## config.mk

```make
export PLATFORM = ihp-sg13g2
export DESIGN_NAME = uart_tx_arb
export DESIGN_NICKNAME = d
export VERILOG_FILES = /design/src/rtl/uart_tx_arb.sv
export SDC_FILE = /design/constraint.sdc
export NUM_CORES = 1
export LEC_CHECK = 0
export ABC_AREA = 0
export ABC_CLOCK_PERIOD_IN_PS = 1500
export BUFFER_PORTS_ARGS = -buffer_cell sg13g2_buf_1
export CAP_MARGIN = 30
export CORE_ASPECT_RATIO = 0.7
export CORE_MARGIN = 22
export CORE_UTILIZATION = 40
export DETAILED_ROUTE_END_ITERATION = 7
export MAX_ROUTING_LAYER = Metal4
export PLACE_DENSITY_LB_ADDON = 0.08
export SLEW_MARGIN = 20
export SYNTH_ARGS = -nofsm -noshare
export SYNTH_HDL_FRONTEND = slang
export SYNTH_SLANG_ARGS = --single-unit
```

## constraint.sdc

```tcl
create_clock -name clk -period 1.5 [get_ports clk]
set_input_delay 0.3 -clock clk [delete_from_list [all_inputs] [get_ports clk]]
set_output_delay 0.3 -clock clk [all_outputs]
set_load 0.05 [all_outputs]
```

## src/rtl/uart_tx_arb.sv

```systemverilog
// Round-robin arbiter that shares one serial transmitter among NUM_REQ requesters,
// with optional per-requester frame locking and a completion watchdog.
module uart_tx_arb #(
    parameter int NUM_REQ = 3,
    parameter int TO_W    = 16,
    parameter int TO_CYC  = 32768
) (
    input  logic                 clk,
    input  logic                 rst_n,
    input  logic [NUM_REQ-1:0]   req,
    input  logic [8*NUM_REQ-1:0] req_data,
    input  logic [NUM_REQ-1:0]   req_lock,
    output logic [NUM_REQ-1:0]   ack,
    output logic [NUM_REQ-1:0]   done,
    output logic                 busy,
    output logic                 err_to,
    output logic                 trmt,
    output logic [7:0]           tx_data,
    input  logic                 tx_done
);

    localparam int              PTR_W   = (NUM_REQ > 1) ? $clog2(NUM_REQ) : 1;
    localparam logic [TO_W-1:0] TO_LAST = TO_W'(TO_CYC - 1);

    typedef enum logic [1:0] {
        IDLE,
        LAUNCH,
        WAIT
    } state_t;

    state_t             r_state;
    logic [PTR_W-1:0]   r_rr_ptr;
    logic [PTR_W-1:0]   r_gnt;
    logic [TO_W-1:0]    r_wdog;
    logic               r_first;
    logic               r_trmt;
    logic [7:0]         r_tx_data;
    logic [NUM_REQ-1:0] r_ack;
    logic [NUM_REQ-1:0] r_done;
    logic               r_err_to;

    logic [PTR_W-1:0]   w_winner;
    logic               w_any;
    logic [PTR_W-1:0]   w_gnt_next;
    logic [7:0]         w_bytes [NUM_REQ];

    function automatic logic [NUM_REQ-1:0] onehot(input logic [PTR_W-1:0] g);
        return NUM_REQ'(1) << g;
    endfunction

    always_comb begin
        for (int i = 0; i < NUM_REQ; i++) begin
            w_bytes[i] = req_data[8*i +: 8];
        end
    end

    // Scan downward from the farthest slot so the slot nearest rr_ptr is assigned last and wins.
    always_comb begin
        // NOTE: every variable gets a default before any branch, so no path infers a latch.
        w_winner = '0;
        w_any    = 1'b0;
        for (int k = NUM_REQ - 1; k >= 0; k--) begin
            int idx;
            idx = int'(r_rr_ptr) + k;
            if (idx >= NUM_REQ) begin
                idx = idx - NUM_REQ;
            end
            if (req[idx]) begin
                w_winner = PTR_W'(idx);
                w_any    = 1'b1;
            end
        end
    end

    assign w_gnt_next = (r_gnt == PTR_W'(NUM_REQ - 1)) ? '0 : r_gnt + PTR_W'(1);

    always_ff @(posedge clk or negedge rst_n) begin
        if (!rst_n) begin
            r_state   <= IDLE;
            r_rr_ptr  <= '0;
            r_gnt     <= '0;
            r_wdog    <= '0;
            r_first   <= 1'b0;
            r_trmt    <= 1'b0;
            r_tx_data <= 8'h00;
            r_ack     <= '0;
            r_done    <= '0;
            r_err_to  <= 1'b0;
        end else begin
            // NOTE: non-blocking assignments throughout, so every branch reads pre-edge state.
            r_trmt <= 1'b0;
            r_ack  <= '0;
            r_done <= '0;
            case (r_state)
                IDLE: begin
                    if (w_any) begin
                        r_gnt     <= w_winner;
                        r_tx_data <= w_bytes[w_winner];
                        r_trmt    <= 1'b1;
                        r_ack     <= onehot(w_winner);
                        r_state   <= LAUNCH;
                    end
                end
                LAUNCH: begin
                    r_wdog  <= '0;
                    r_first <= 1'b1;
                    r_state <= WAIT;
                end
                WAIT: begin
                    // A tx_done level left over from the previous frame is ignored for one cycle.
                    r_first <= 1'b0;
                    r_wdog  <= r_wdog + TO_W'(1);
                    if (tx_done && !r_first) begin
                        r_done <= onehot(r_gnt);
                        if (req_lock[r_gnt] && req[r_gnt]) begin
                            r_tx_data <= w_bytes[r_gnt];
                            r_trmt    <= 1'b1;
                            r_ack     <= onehot(r_gnt);
                            r_state   <= LAUNCH;
                        end else begin
                            r_rr_ptr <= w_gnt_next;
                            r_state  <= IDLE;
                        end
                    end else if (r_wdog == TO_LAST) begin
                        r_err_to <= 1'b1;
                        r_rr_ptr <= w_gnt_next;
                        r_state  <= IDLE;
                    end
                end
                default: r_state <= IDLE;
            endcase
        end
    end

    assign trmt    = r_trmt;
    assign tx_data = r_tx_data;
    assign ack     = r_ack;
    assign done    = r_done;
    assign err_to  = r_err_to;
    assign busy    = (r_state != IDLE);

endmodule

```

=== Word-level counts from Yosys, hierarchy flattened ===
Index checks and enable logic that the tools add are counted.

* Add/subtract/negate cells: 7
* $lt $le $gt $ge: 9
* Equal/unequal tests: 9
* Shift-type cells: 2
* Mux-type cells: 53
* Bitwise logic cells: 3
* Reductions and logical operators: 13

{| class="wikitable"
|+ Operators by type and width
! kind !! number
|-
| $lt A32 B4 Y1 const B || 3
|-
| $mux W32 || 3
|-
| $mux W8 || 7
|-
| $bmux W8 S2 || 2
|-
| $pmux W16 S2 || 1
|-
| $mux W2 || 10
|-
| $add A16 B1 Y16 const B || 1
|-
| $eq A16 B15 Y1 const B || 1
|-
| $pmux W8 S2 || 1
|-
| $mux W1 || 15
|-
| $mux W3 || 5
|-
| $bmux W1 S2 || 5
|-
| $ne A2 B2 Y1 const B || 4
|-
| $reduce_bool A2 Y1 || 4
|-
| $sub A3 B2 Y4 const B || 2
|-
| $ge A3 B2 Y1 const B || 2
|-
| $ge A3 B3 Y1 const B || 2
|-
| $not A2 Y3 || 2
|-
| $pmux W2 S3 || 1
|-
| $pmux W3 S2 || 1
|-
| $reduce_and A3 Y1 || 2
|-
| $shl A1 B2 Y3 const A || 2
|-
| $eq A2 B2 Y1 const B || 2
|-
| $pmux W1 S2 || 2
|-
| other kinds (14) || 16
|}

* Register bits: 39
* Bits of input ports: 33
* Output and inout bits: 17

=== Depth between registers and ports, before layout ===
Gate-level depths: netlist (run 1).

* Word-level depth: 15
* Mapped depth: 8

=== Worst setup path after synthesis (run 1) ===
No wires, ideal clock.

* Kind: input to register
* From: input req[2]
* To: register r_tx_data[6], in the netlist tx_data[6]
* Setup time: 0.117 ns
* Data arrival time: 1.040 ns
* Data required time: 1.383 ns
* Path slack: 0.344 ns
* Cell stages on the path: 7
* Path through: nor2b_1 o21ai_1 buf_1 buf_1 a21o_1 a21o_1 a21o_1

* Longest elaborated chain between the ends: 12

{| class="wikitable"
|+ Ends and longest elaborated chain
! item !! RTL line !! source
|-
| from (decl) || 10 || <nowiki>input logic [NUM_REQ-1:0] req,</nowiki>
|-
| $bmux W1 S2 || 68 || <nowiki>if (req[idx]) begin</nowiki>
|-
| $mux W1 (implied by the code) (2 in series) || 68 ||
|-
| $mux W2 (3 in series) || 68 ||
|-
| $not A2 Y3 (implied by the code) || 98 || <nowiki>r_tx_data <= w_bytes[w_winner];</nowiki>
|-
| $bmux W8 S2 || 98 ||
|-
| $mux W8 (implied by the code) (2 in series) || 98 ||
|-
| $mux W8 || 96 || <nowiki>if (w_any) begin</nowiki>
|-
| $pmux W8 S2 || 94 || <nowiki>case (r_state)</nowiki>
|-
| to (signal assigned) || 98 ||
|-
| to (signal assigned) || 116 || <nowiki>r_tx_data <= w_bytes[r_gnt];</nowiki>
|-
| to (decl) || 37 || <nowiki>logic [7:0] r_tx_data;</nowiki>
|}

Several ways; a longest one is shown, not always the timed one. The select of a mux whose other input is x is not followed.
A chain may end at the register's enable or synchronous reset.

=== Final worst setup path (run 1) ===
* From: register r_gnt[0]
* To: register r_tx_data[1], in the netlist tx_data[1]

* Longest elaborated chain between the ends: 7

{| class="wikitable"
|+ Ends and longest elaborated chain
! item !! RTL line !! source
|-
| from (decl) || 33 || <nowiki>logic [PTR_W-1:0] r_gnt;</nowiki>
|-
| from (signal assigned) || 97 || <nowiki>r_gnt <= w_winner;</nowiki>
|-
| $not A2 Y3 (implied by the code) || 116 ||
|-
| $bmux W8 S2 || 116 ||
|-
| $mux W8 (implied by the code) (2 in series) || 116 ||
|-
| $mux W8 || 115 || <nowiki>if (req_lock[r_gnt] && req[r_gnt]) begin</nowiki>
|-
| $mux W8 || 113 || <nowiki>if (tx_done && !r_first) begin</nowiki>
|-
| $pmux W8 S2 || 94 ||
|}

Several ways; a longest one is shown, not always the timed one. The select of a mux whose other input is x is not followed.

==> flow_summary_export.csv, run 1 <==
group,metric,value,unit
route,avgViaCountPerCell,6.218,
power,powerDensity,788.4,nW/um^2
synthesis,ys_seq_area_share,44.81,%
global_routing,antenna_found_initial,0,
timing,max_freq,755.1,MHz
clocking,clock_path_buffers,2,
power,p_leak,348.7,nW
clocking,numClockSinks,39,
worst_setup_path,critPathLaunchType,"register",
clocking,numCtsBuffers,9,
die,die_h,130.4,um
route,drt_iter0_drc,110,
route,wl_metal3,4709,um
die,dieWidth,167.4,um
finish,finish.utilization,48.10,%
finish,fill_cells,616,
worst_setup_path,path_class,"reg2reg",
worst_setup_path,crit_path_start,"r_gnt[0]",
flow_run,max-cap-violations,0,
synthesis,synth_warnings,1,
clocking,clockRootBuffer,"buf_4",
worst_setup_path,crit_path_end_kind,"register",
finish,final_layout_size_suffix_gt1_share,5.523,%
global_routing,grt_first_pass_wirelength,14620,um
hold_path,hold_path.class,"reg2reg",
placement,gp_congestion,0.6486,
timing,drv_slew,0,
timing,maxSlewHeadroom,86.22,%
synthesis,postSynthNetCount,294,
run_status,status,"complete, no violations",
synthesis,synth_area_per_cell,16.34,um^2
finish,area_growth,15.28,%
timing,skew,0.006397,ns
global_routing,grt_pass1_vias,2341,
global_routing,grt_start_max_net_pins,9,
die,boundaryPins,50,
global_routing,gr-usage-all-layers,8.086,%
synthesis,synth_seq_cells,39,
timing,rsz0062_at_grt,"false",
worst_setup_path,cp_max_fo,7,
die,design.die.area,21830,um^2
worst_setup_path,worstPathArrival,1.43,ns
clocking,h-tree-depth,3,
timing,finalSetupViolCount,0,
route,post_drt_wl_per_cell,26.45,um
finish,nets,378,
route,wl,9098,um
worst_setup_path,timing.rr.end,"tx_data[1]",
placement,dp_hpwl,7059,um
synthesis,yosysUniqueCellTypes,29,
global_routing,overflow,0,
placement,portBuffers,49,
timing,worst_slew_pin_slew,0.3455,ns
die,start_util,41.73,%
die,coreArea,10220,um^2
worst_setup_path,crit_end,"tx_data[1]",
power,ir_drop,8.222,mV
die,tap_cells,0,
route,num_vias,2139,
route,drtPass1Iterations,4,
clocking,insertion_delay,0.23,ns
worst_setup_path,rr_worst_depth,6,
finish,diodes,0,
synthesis,syn-cell-area,4264,um^2
clocking,cts_tree,"done",
worst_setup_path,reg2reg_slack,0.18,ns
worst_setup_path,critPathRequiredTime,1.61,ns
timing,drv_fanout,0,
timing,hold_viol_final,0,
die,floorplan.rows,22,
timing,finalCritPeriodShare,88.28,%
clocking,cts.clk_slew.worst_paths,0.04,ns
route,wl_metal2,4289,um
timing,final.min_clock_period,1.324,ns
synthesis,syn-instance-count,261,
route,drt_drc_violations_left,0,
timing,holdWs,0.2826,ns
route,wl_metal4,98,um
worst_setup_path,r2r_start,"r_gnt[0]",
route,ant_nets,0,
==> kinds of logic after synthesis <==
group	count (synthesis)	share of synthesized area, %
DFF	39	44.81
muxes	14	6.000
buffers and inverters	40	7.149
and+or+nand+nor	93	21.02
AOI/OAI and AO/OA	74	20.68
xor gates and xnor gates	1	0.3404
==> report_power, final <==
part	switching, W	internal [W]
clock	0.000231	0.000222
combinational	0.000943	0.000572
sequential	0.000115	0.00179
total	0.00129	0.00259
==> metrics by stage <==
step / total power (W) / setup TNS, ns / worst slack (ns) / instances / area [um^2]
6_report: 0.003875 / 0 / 0.1757 / 344 / 4915
5_1_grt: 0.004112 / 0 / 0.02921 / 344 / 4915
4_1_cts: 0.003908 / 0 / 0.06744 / 344 / 4908
3_5_place_dp: 0.003446 / -0.2339 / -0.03760 / 334 / 4772
3_3_place_gp: 0.003429 / -0.0005295 / -0.0003174 / 334 / 4772
2_1_floorplan: 0.003030 / 0 / 0.3437 / 261 / 4264
==> state kept, by name, summed over array words and instances (netlist names) <==
name,flops
trmt,1
r_first,1
r_rr_ptr,2
done,3
r_state,2
r_wdog,16
r_gnt,2
ack,3
err_to,1
tx_data,8
==> layout make-up <==
cell class / instances / area [um^2] / area share (%)
Sequential cell: 39 / 1911 / 38.87
Inverter: 27 / 147.0 / 2.990
Clock inverter: 1 / 5.443 / 0.1107
Clock buffer: 9 / 130.6 / 2.658
Multi-Input combinational cell: 182 / 2056 / 41.82
Timing Repair Buffer: 86 / 665.9 / 13.55
==> worst max-delay path: stages, from the launching register on <==
cell      delay (ns)
dfrbpq_1        0.22
nor2b_1         0.21
a22oi_1         0.15
a21o_1          0.17
buf_1           0.15
a221oi_1        0.17
a21o_1          0.14
==> how the worst min path moves through the flow <==
stage | from | end | slack (ns) | depth (start not counted)
2_1_floorplan | r_wdog[15] | r_wdog[15] | 0.27 | 1
6_report | err_to | err_to | 0.28 | 1
5_1_grt | err_to | err_to | 0.30 | 1
3_5_place_dp | err_to | err_to | 0.27 | 1
4_1_cts | err_to | err_to | 0.29 | 1
3_3_place_gp | err_to | err_to | 0.27 | 1
==> layer usage <==
metal / part of all wire [%] / up-vias / global-route usage [%]
Metal1: - / 1140 / -
Metal2: 47 / 971 / 12.68
Metal3: 52 / 28 / 10.77
Metal4: 1.1 / 0 / 0
Metal5: 0 / - / -
==> cells in the mapped netlist <==
cell      count  share of area (%)
a21o_1       28                8.3
a21oi_1       9                1.9
a221oi_1     18                6.1
a22oi_1       6                1.5
and2_1        6                1.3
and3_1        9                2.7
buf_1         8                1.4
buf_4         2               0.68
buf_8         3                1.7
dfrbpq_1     39                 45
inv_1        27                3.4
mux2_1       13                5.5
mux2_2        1               0.47
nand2_1      14                2.4
nand2b_1      7                1.5
nand3_1      17                3.6
nand3b_1     10                3.0
nand4_1       2               0.51
nor2_1        7                1.2
nor2_2        1               0.26
nor2b_1       8                1.7
nor3_1        7                1.5
nor3_2        1               0.38
nor4_1        1               0.26
o21ai_1      13                2.8
or2_1         1               0.21
or2_2         1               0.26
or3_2         1               0.34
xor2_1        1               0.34
==> cells in the final DEF, fill, tap and decap left out, types with 2 or more instances in the layout <==
cell type,synthesis,final
mux2_1,13,13
nor2_1,7,7
nand2_1,14,14
nand3b_1,10,10
nor3_1,7,6
nand3_1,17,17
a21o_1,28,28
buf_4,2,10
and2_1,6,6
nand2b_1,7,7
nand4_1,2,2
nor2b_1,8,8
and3_1,9,9
nor3_2,1,2
buf_1,8,82
inv_1,27,28
o21ai_1,13,13
buf_8,3,2
dfrbpq_1,39,39
a221oi_1,18,18
a22oi_1,6,6
a21oi_1,9,9
==> repair_timing <==
action,4_1_cts,5_1_grt
endpoints found under the setup margin,0,8
hold endpoints to repair,0,0
gates resized for setup,0,1
hold buffers,0,0
setup buffers,0,0
Note: power is estimated with default switching activity, not from simulation.
==> run 2, diff against run 1 <==
CELL_PAD_IN_SITES_DETAIL_PLACEMENT = 1   (was unset)
CELL_PAD_IN_SITES_GLOBAL_PLACEMENT = 1   (was unset)
CORE_UTILIZATION = 44   (was 40)
==> run 2 against run 1 <==
  * First-iteration DRC count shrank 17%
  * Critical endpoint is now tx_data[5]
  * Routed wire length grew 2.6%
  * Clock skew is essentially flat
  * Via count shrank 1.7%
  * Sequential power is essentially flat
  * Largest cell class unchanged
  * Clock-buffer cell count is the same
==> flow_summary_export.csv, run 2 (same netlist as run 1, synthesis figures left out) <==
group,metric,value,unit
route,wl,9333,um
clocking,clock_path_buffers,2,
global_routing,grt_busiest_layer,"Metal2",
clocking,insertion_delay,0.23,ns
route,wl_metal2,4800,um
route,avgViaCountPerCell,6.113,
worst_setup_path,critPathRequiredTime,1.61,ns
clocking,cts_resized,0,
timing,max_freq,724.6,MHz
timing,worst_slew_pin_slew,0.5750,ns
timing,drv_slew,0,
finish,diodes,0,
die,start_util,45.86,%
global_routing,grt_first_pass_wirelength,15220,um
timing,rsz0062_at_grt,"false",
global_routing,use_metal2,15.66,%
finish,layoutNonFillerInstCount,344,
hold_path,hold_path.class,"reg2reg",
global_routing,antenna_found_initial,0,
placement,gp_congestion,0.6549,
finish,largest_reg_flops,16,
route,num_vias,2103,
clocking,h-tree-depth,3,
die,floorplan.rows,21,
worst_setup_path,critPathBufInv,0,
hold_path,holdPathStages,1,
worst_setup_path,critPathSlowestCell,"nor3_1",
die,coreArea,9297,um^2
clocking,clockRootBuffer,"buf_4",
die,design.die.area,20430,um^2
worst_setup_path,path_class,"reg2reg",
route,ant_nets,0,
die,die_h,126.4,um
clocking,cts_tree,"done",
clocking,numClockSinks,39,
timing,final.min_clock_period,1.380,ns
global_routing,grt_use_metal4,0,%
worst_setup_path,cp_max_fo,8,
finish,finish.utilization,52.77,%
global_routing,grt_pass1_vias,2411,
power,power,0.003894,W
timing,finalCritPeriodShare,92.00,%
worst_setup_path,crit_family,"simple AND/OR/NAND/NOR gates",
global_routing,grt_util_metal3,11.12,%
die,dieWidth,161.7,um
placement,placed_cells,334,
global_routing,gr-usage-all-layers,9.146,%
worst_setup_path,cp_num_cells,5,
timing,hold_viol_final,0,
clocking,hold_buffers,0,
power,ir_drop,13.08,mV
flow_run,max-cap-violations,0,
timing,fin_tns_setup,0,ns
timing,drv_fanout,0,
global_routing,grt_start_max_net_pins,9,
timing,maxSlewHeadroom,77.07,%
finish,nets,378,
die,boundaryPins,50,
worst_setup_path,crit_path_max_incr_delay,0.47,ns
placement,portBuffers,49,
route,wl_metal3,4494,um
global_routing,overflow,0,
worst_setup_path,crit_path_frequent_cell,"a221oi_1",
worst_setup_path,crit_path_end_kind,"register",
route,drt_drc_violations_left,0,
die,tap_cells,0,
finish,mostFrequentLayoutCells,"buf_1, dfrbpq_1, inv_1, a21o_1, a221oi_1",
route,wl_metal4,39,um
route,drt_iter0_drc,91,
run_status,status,"complete, no violations",
worst_setup_path,crit_chain,"nor2b_1, a221oi_1, nor3_1, a221oi_1, a21o_1",
placement,dp_hpwl,7639,um
clocking,cts_setup_buffers,0,
route,drtPass1Iterations,4,
finish,largest-register,"r_wdog",
clocking,cts.clk_slew.worst_paths,0.04,ns
worst_setup_path,critPathLaunchType,"register",
timing,finalSetupViolCount,0,
power,p_leak,264.7,nW
worst_setup_path,rr_worst_depth,5,
route,post_drt_wl_per_cell,27.13,um
power,powerDensity,793.8,nW/um^2
worst_setup_path,worstPathArrival,1.49,ns
timing,skew,0.006697,ns
finish,layout_commonest_cell,"buf_1",
finish,area_growth,15.06,%
clocking,numCtsBuffers,9,
finish,final_layout_size_suffix_gt1_share,5.814,%
run 2: worst paths after layout:
path / startpoint / end / slack (ns)
setup reg to reg: r_rr_ptr[0] / tx_data[5] / 0.12
hold / removal: err_to / err_to / 0.28
max in group asynchronous: rst_n / tx_data[1] / 0.74
hold reg to reg: err_to / err_to / 0.28
setup / recovery: r_rr_ptr[0] / tx_data[5] / 0.12
min in group asynchronous: rst_n / r_wdog[7] / 0.33
run 2: metal layers:
metal	part of all wire, %	vias up
Metal3	48	8
Metal5	0	-
Metal4	0.42	0
Metal1	-	1138
Metal2	51	957
run 2: where the power goes:
| group | switching [W] | internal (W) | total [W] |
|---|---|---|---|
| logic | 0.000946 | 0.000586 | 0.00153 |
| clock network | 0.000231 | 0.000222 | 0.000453 |
| registers | 0.000117 | 0.00179 | 0.00191 |
run 2: per-stage QoR:
step | instance area, um^2 | worst slack (ns) | hold slack, ns
after global placement | 4770 | 0.05623 | 0.2726
after detailed placement | 4770 | 0.02843 | 0.2757
after CTS | 4906 | 0.1226 | 0.2880
after global routing | 4906 | 0.006707 | 0.2943
after floorplan | 4264 | 0.3437 | 0.2704
final | 4906 | 0.1200 | 0.2814
run 2: area by class of cell:
class	instances	area (um^2)
sequential	39	1911
fill	646	4391
inverter	27	147.0
multi-input combinational	182	2048
clock inverter	1	5.443
clock buffer	9	130.6
timing repair buffer	86	664.1
==> run 3, diff against run 2 <==
ABC_CLOCK_PERIOD_IN_PS = 1400   (was 1500)
PLACE_DENSITY_LB_ADDON = 0.1   (was 0.08)
clock period = 1.4 ns   (was 1.5 ns; I/O delays follow)
==> run 3 against run 2 <==
  * Sequential cell count unchanged
  * Hold slack improved by 0.0073 ns
  * Non-clock buffer count increased by 7
  * Die area stayed put
  * Largest cell class unchanged
  * Highest routed layer unchanged
==> flow_summary_export.csv, run 3 (same netlist as run 1, synthesis figures left out) <==
group,metric,value,unit
run_status,status,"complete, no violations",
route,wl,9774,um
finish,diodes,0,
finish,area_growth,16.98,%
clocking,cts_tree,"done",
global_routing,overflow,0,
global_routing,grt_start_max_net_pins,9,
timing,drv_fanout,0,
route,post_drt_wl_per_cell,27.85,um
clocking,clock_path_buffers,2,
worst_setup_path,critPathBufInv,1,
global_routing,grt_pass1_vias,2452,
timing,hold_viol_final,0,
worst_setup_path,path_class,"reg2reg",
power,pwr-share-clk,11.6,%
die,die_h,126.4,um
die,dieWidth,161.7,um
clocking,numClockSinks,39,
die,coreArea,9297,um^2
placement,gp_congestion,0.6512,
timing,drv_slew,0,
timing,final.min_clock_period,1.293,ns
hold_path,hold_path.class,"in2async",
finish,largest_reg_flops,16,
clocking,numCtsBuffers,9,
finish,mostFrequentLayoutCells,"buf_1, dfrbpq_1, inv_1, a21o_1, a221oi_1",
clocking,clockRootBuffer,"buf_4",
worst_setup_path,crit_chain,"nor2_1, nand3_1, a21o_1, buf_1, a221oi_1, a21o_1",
route,drt_drc_violations_left,0,
die,boundaryPins,50,
worst_setup_path,crit_path_max_incr_delay,0.23,ns
clocking,cts.clk_slew.worst_paths,0.04,ns
power,ir_drop,9.769,mV
finish,largest-register,"r_wdog",
power,power_frac_seq,48.4,%
power,internal-power,0.002796,W
power,p_leak,254.7,nW
die,tap_cells,0,
timing,finalCritPeriodShare,92.34,%
power,comb_power_share,40.0,%
worst_setup_path,crit_family,"compound AO/OA/AOI/OAI gates",
finish,layout_commonest_cell,"buf_1",
clocking,insertion_delay,0.23,ns
placement,dp_hpwl,7877,um
route,drt_iter0_drc,76,
power,p_switching,0.001406,W
route,drtPass1Iterations,4,
route,avgViaCountPerCell,6.299,
worst_setup_path,cp_max_fo,6,
die,start_util,45.86,%
finish,finish.utilization,53.65,%
placement,portBuffers,49,
worst_setup_path,critPathRequiredTime,1.51,ns
clocking,h-tree-depth,3,
finish,nets,385,
finish,final_layout_size_suffix_gt1_share,7.407,%
global_routing,antenna_found_initial,0,
global_routing,grt_first_pass_wirelength,15590,um
worst_setup_path,worstPathArrival,1.41,ns
global_routing,gr-usage-all-layers,9.399,%
worst_setup_path,critPathSlowestCell,"dfrbpq_1",
timing,finalSetupViolCount,0,
worst_setup_path,critPathLaunchType,"register",
timing,fin_tns_setup,0,ns
placement,dpl_cell_area,4801,um^2
route,num_vias,2211,
worst_setup_path,crit_path_frequent_cell,"a21o_1",
timing,maxSlewHeadroom,87.64,%
power,swShare,33.46,%
die,design.die.area,20430,um^2
timing,max_freq,773.5,MHz
worst_setup_path,crit_path_end_kind,"register",
power,powerDensity,842.6,nW/um^2
clocking,hold_buffers,0,
finish,fin_area,4988,um^2
timing,skew,0.006399,ns
route,ant_nets,0,
flow_run,max-cap-violations,0,
timing,worst_slew_pin_slew,0.3098,ns
die,floorplan.rows,21,
## run 3: what timing repair did
action | 4_1_cts | 5_1_grt
endpoints found under the setup margin | 0 | 12
resized for setup | 0 | 3
setup buffers | 0 | 4
## run 3: final timing paths
| kind | startpoint | depth (start not counted) | slack, ns | endpoint |
|---|---|---|---|---|
| min in group clk | err_to | 1 | 0.29 | err_to |
| min reg2reg | err_to | 1 | 0.29 | err_to |
| max | r_gnt[0] | 6 | 0.11 | tx_data[6] |
| min | rst_n | 1 | 0.29 | err_to |
| max in group asynchronous | rst_n | 3 | 0.74 | r_wdog[0] |
| max reg2reg | r_gnt[0] | 6 | 0.11 | tx_data[6] |
## run 3: stage by stage
stage	setup slack (ns)	cells	hold WS (ns)	total power, W
floorplan	0.2536	261	0.2704	0.003246
global placement	-0.004213	337	0.2737	0.003676
detailed placement	-0.08264	337	0.2814	0.003716
CTS	0.007945	347	0.2817	0.004206
global route	-0.001493	351	0.2683	0.004452
finish	0.1073	351	0.2887	0.004203
## run 3: layer usage
| layer | vias up | wire (um) | track usage [%] | share of wire, % |
|---|---|---|---|---|
| Metal1 | 1153 | - | - | - |
| Metal2 | 1019 | 4833 | 15.10 | 49 |
| Metal3 | 39 | 4801 | 12.18 | 49 |
| Metal4 | 0 | 138 | 0 | 1.4 |
| Metal5 | - | 0 | - | 0 |
## run 3: power by group through the flow
stage / combinational, W / clock, W / sequential [W]
final: 0.00168 / 0.000486 / 0.00203
after global routing: 0.00186 / 0.000538 / 0.00205
after CTS: 0.00167 / 0.000499 / 0.00204
after detailed placement: 0.00166 / 0 / 0.00205
after global placement: 0.00163 / 0 / 0.00204
after floorplan: 0.000946 / 0 / 0.00230
## run 3: final cells by class
type	count	area, um^2
Fill cell	659	4309
Multi-Input combinational cell	182	2061
Sequential cell	39	1911
Timing Repair Buffer	93	733.0
Inverter	27	147.0
Clock buffer	9	130.6
Clock inverter	1	5.443
## run 3: worst register-to-register path: stages, from the launching register on
cell      delay, ns
dfrbpq_1       0.23
nor2_1         0.11
nand3_1        0.18
a21o_1         0.22
buf_1          0.14
a221oi_1       0.16
a21o_1         0.13
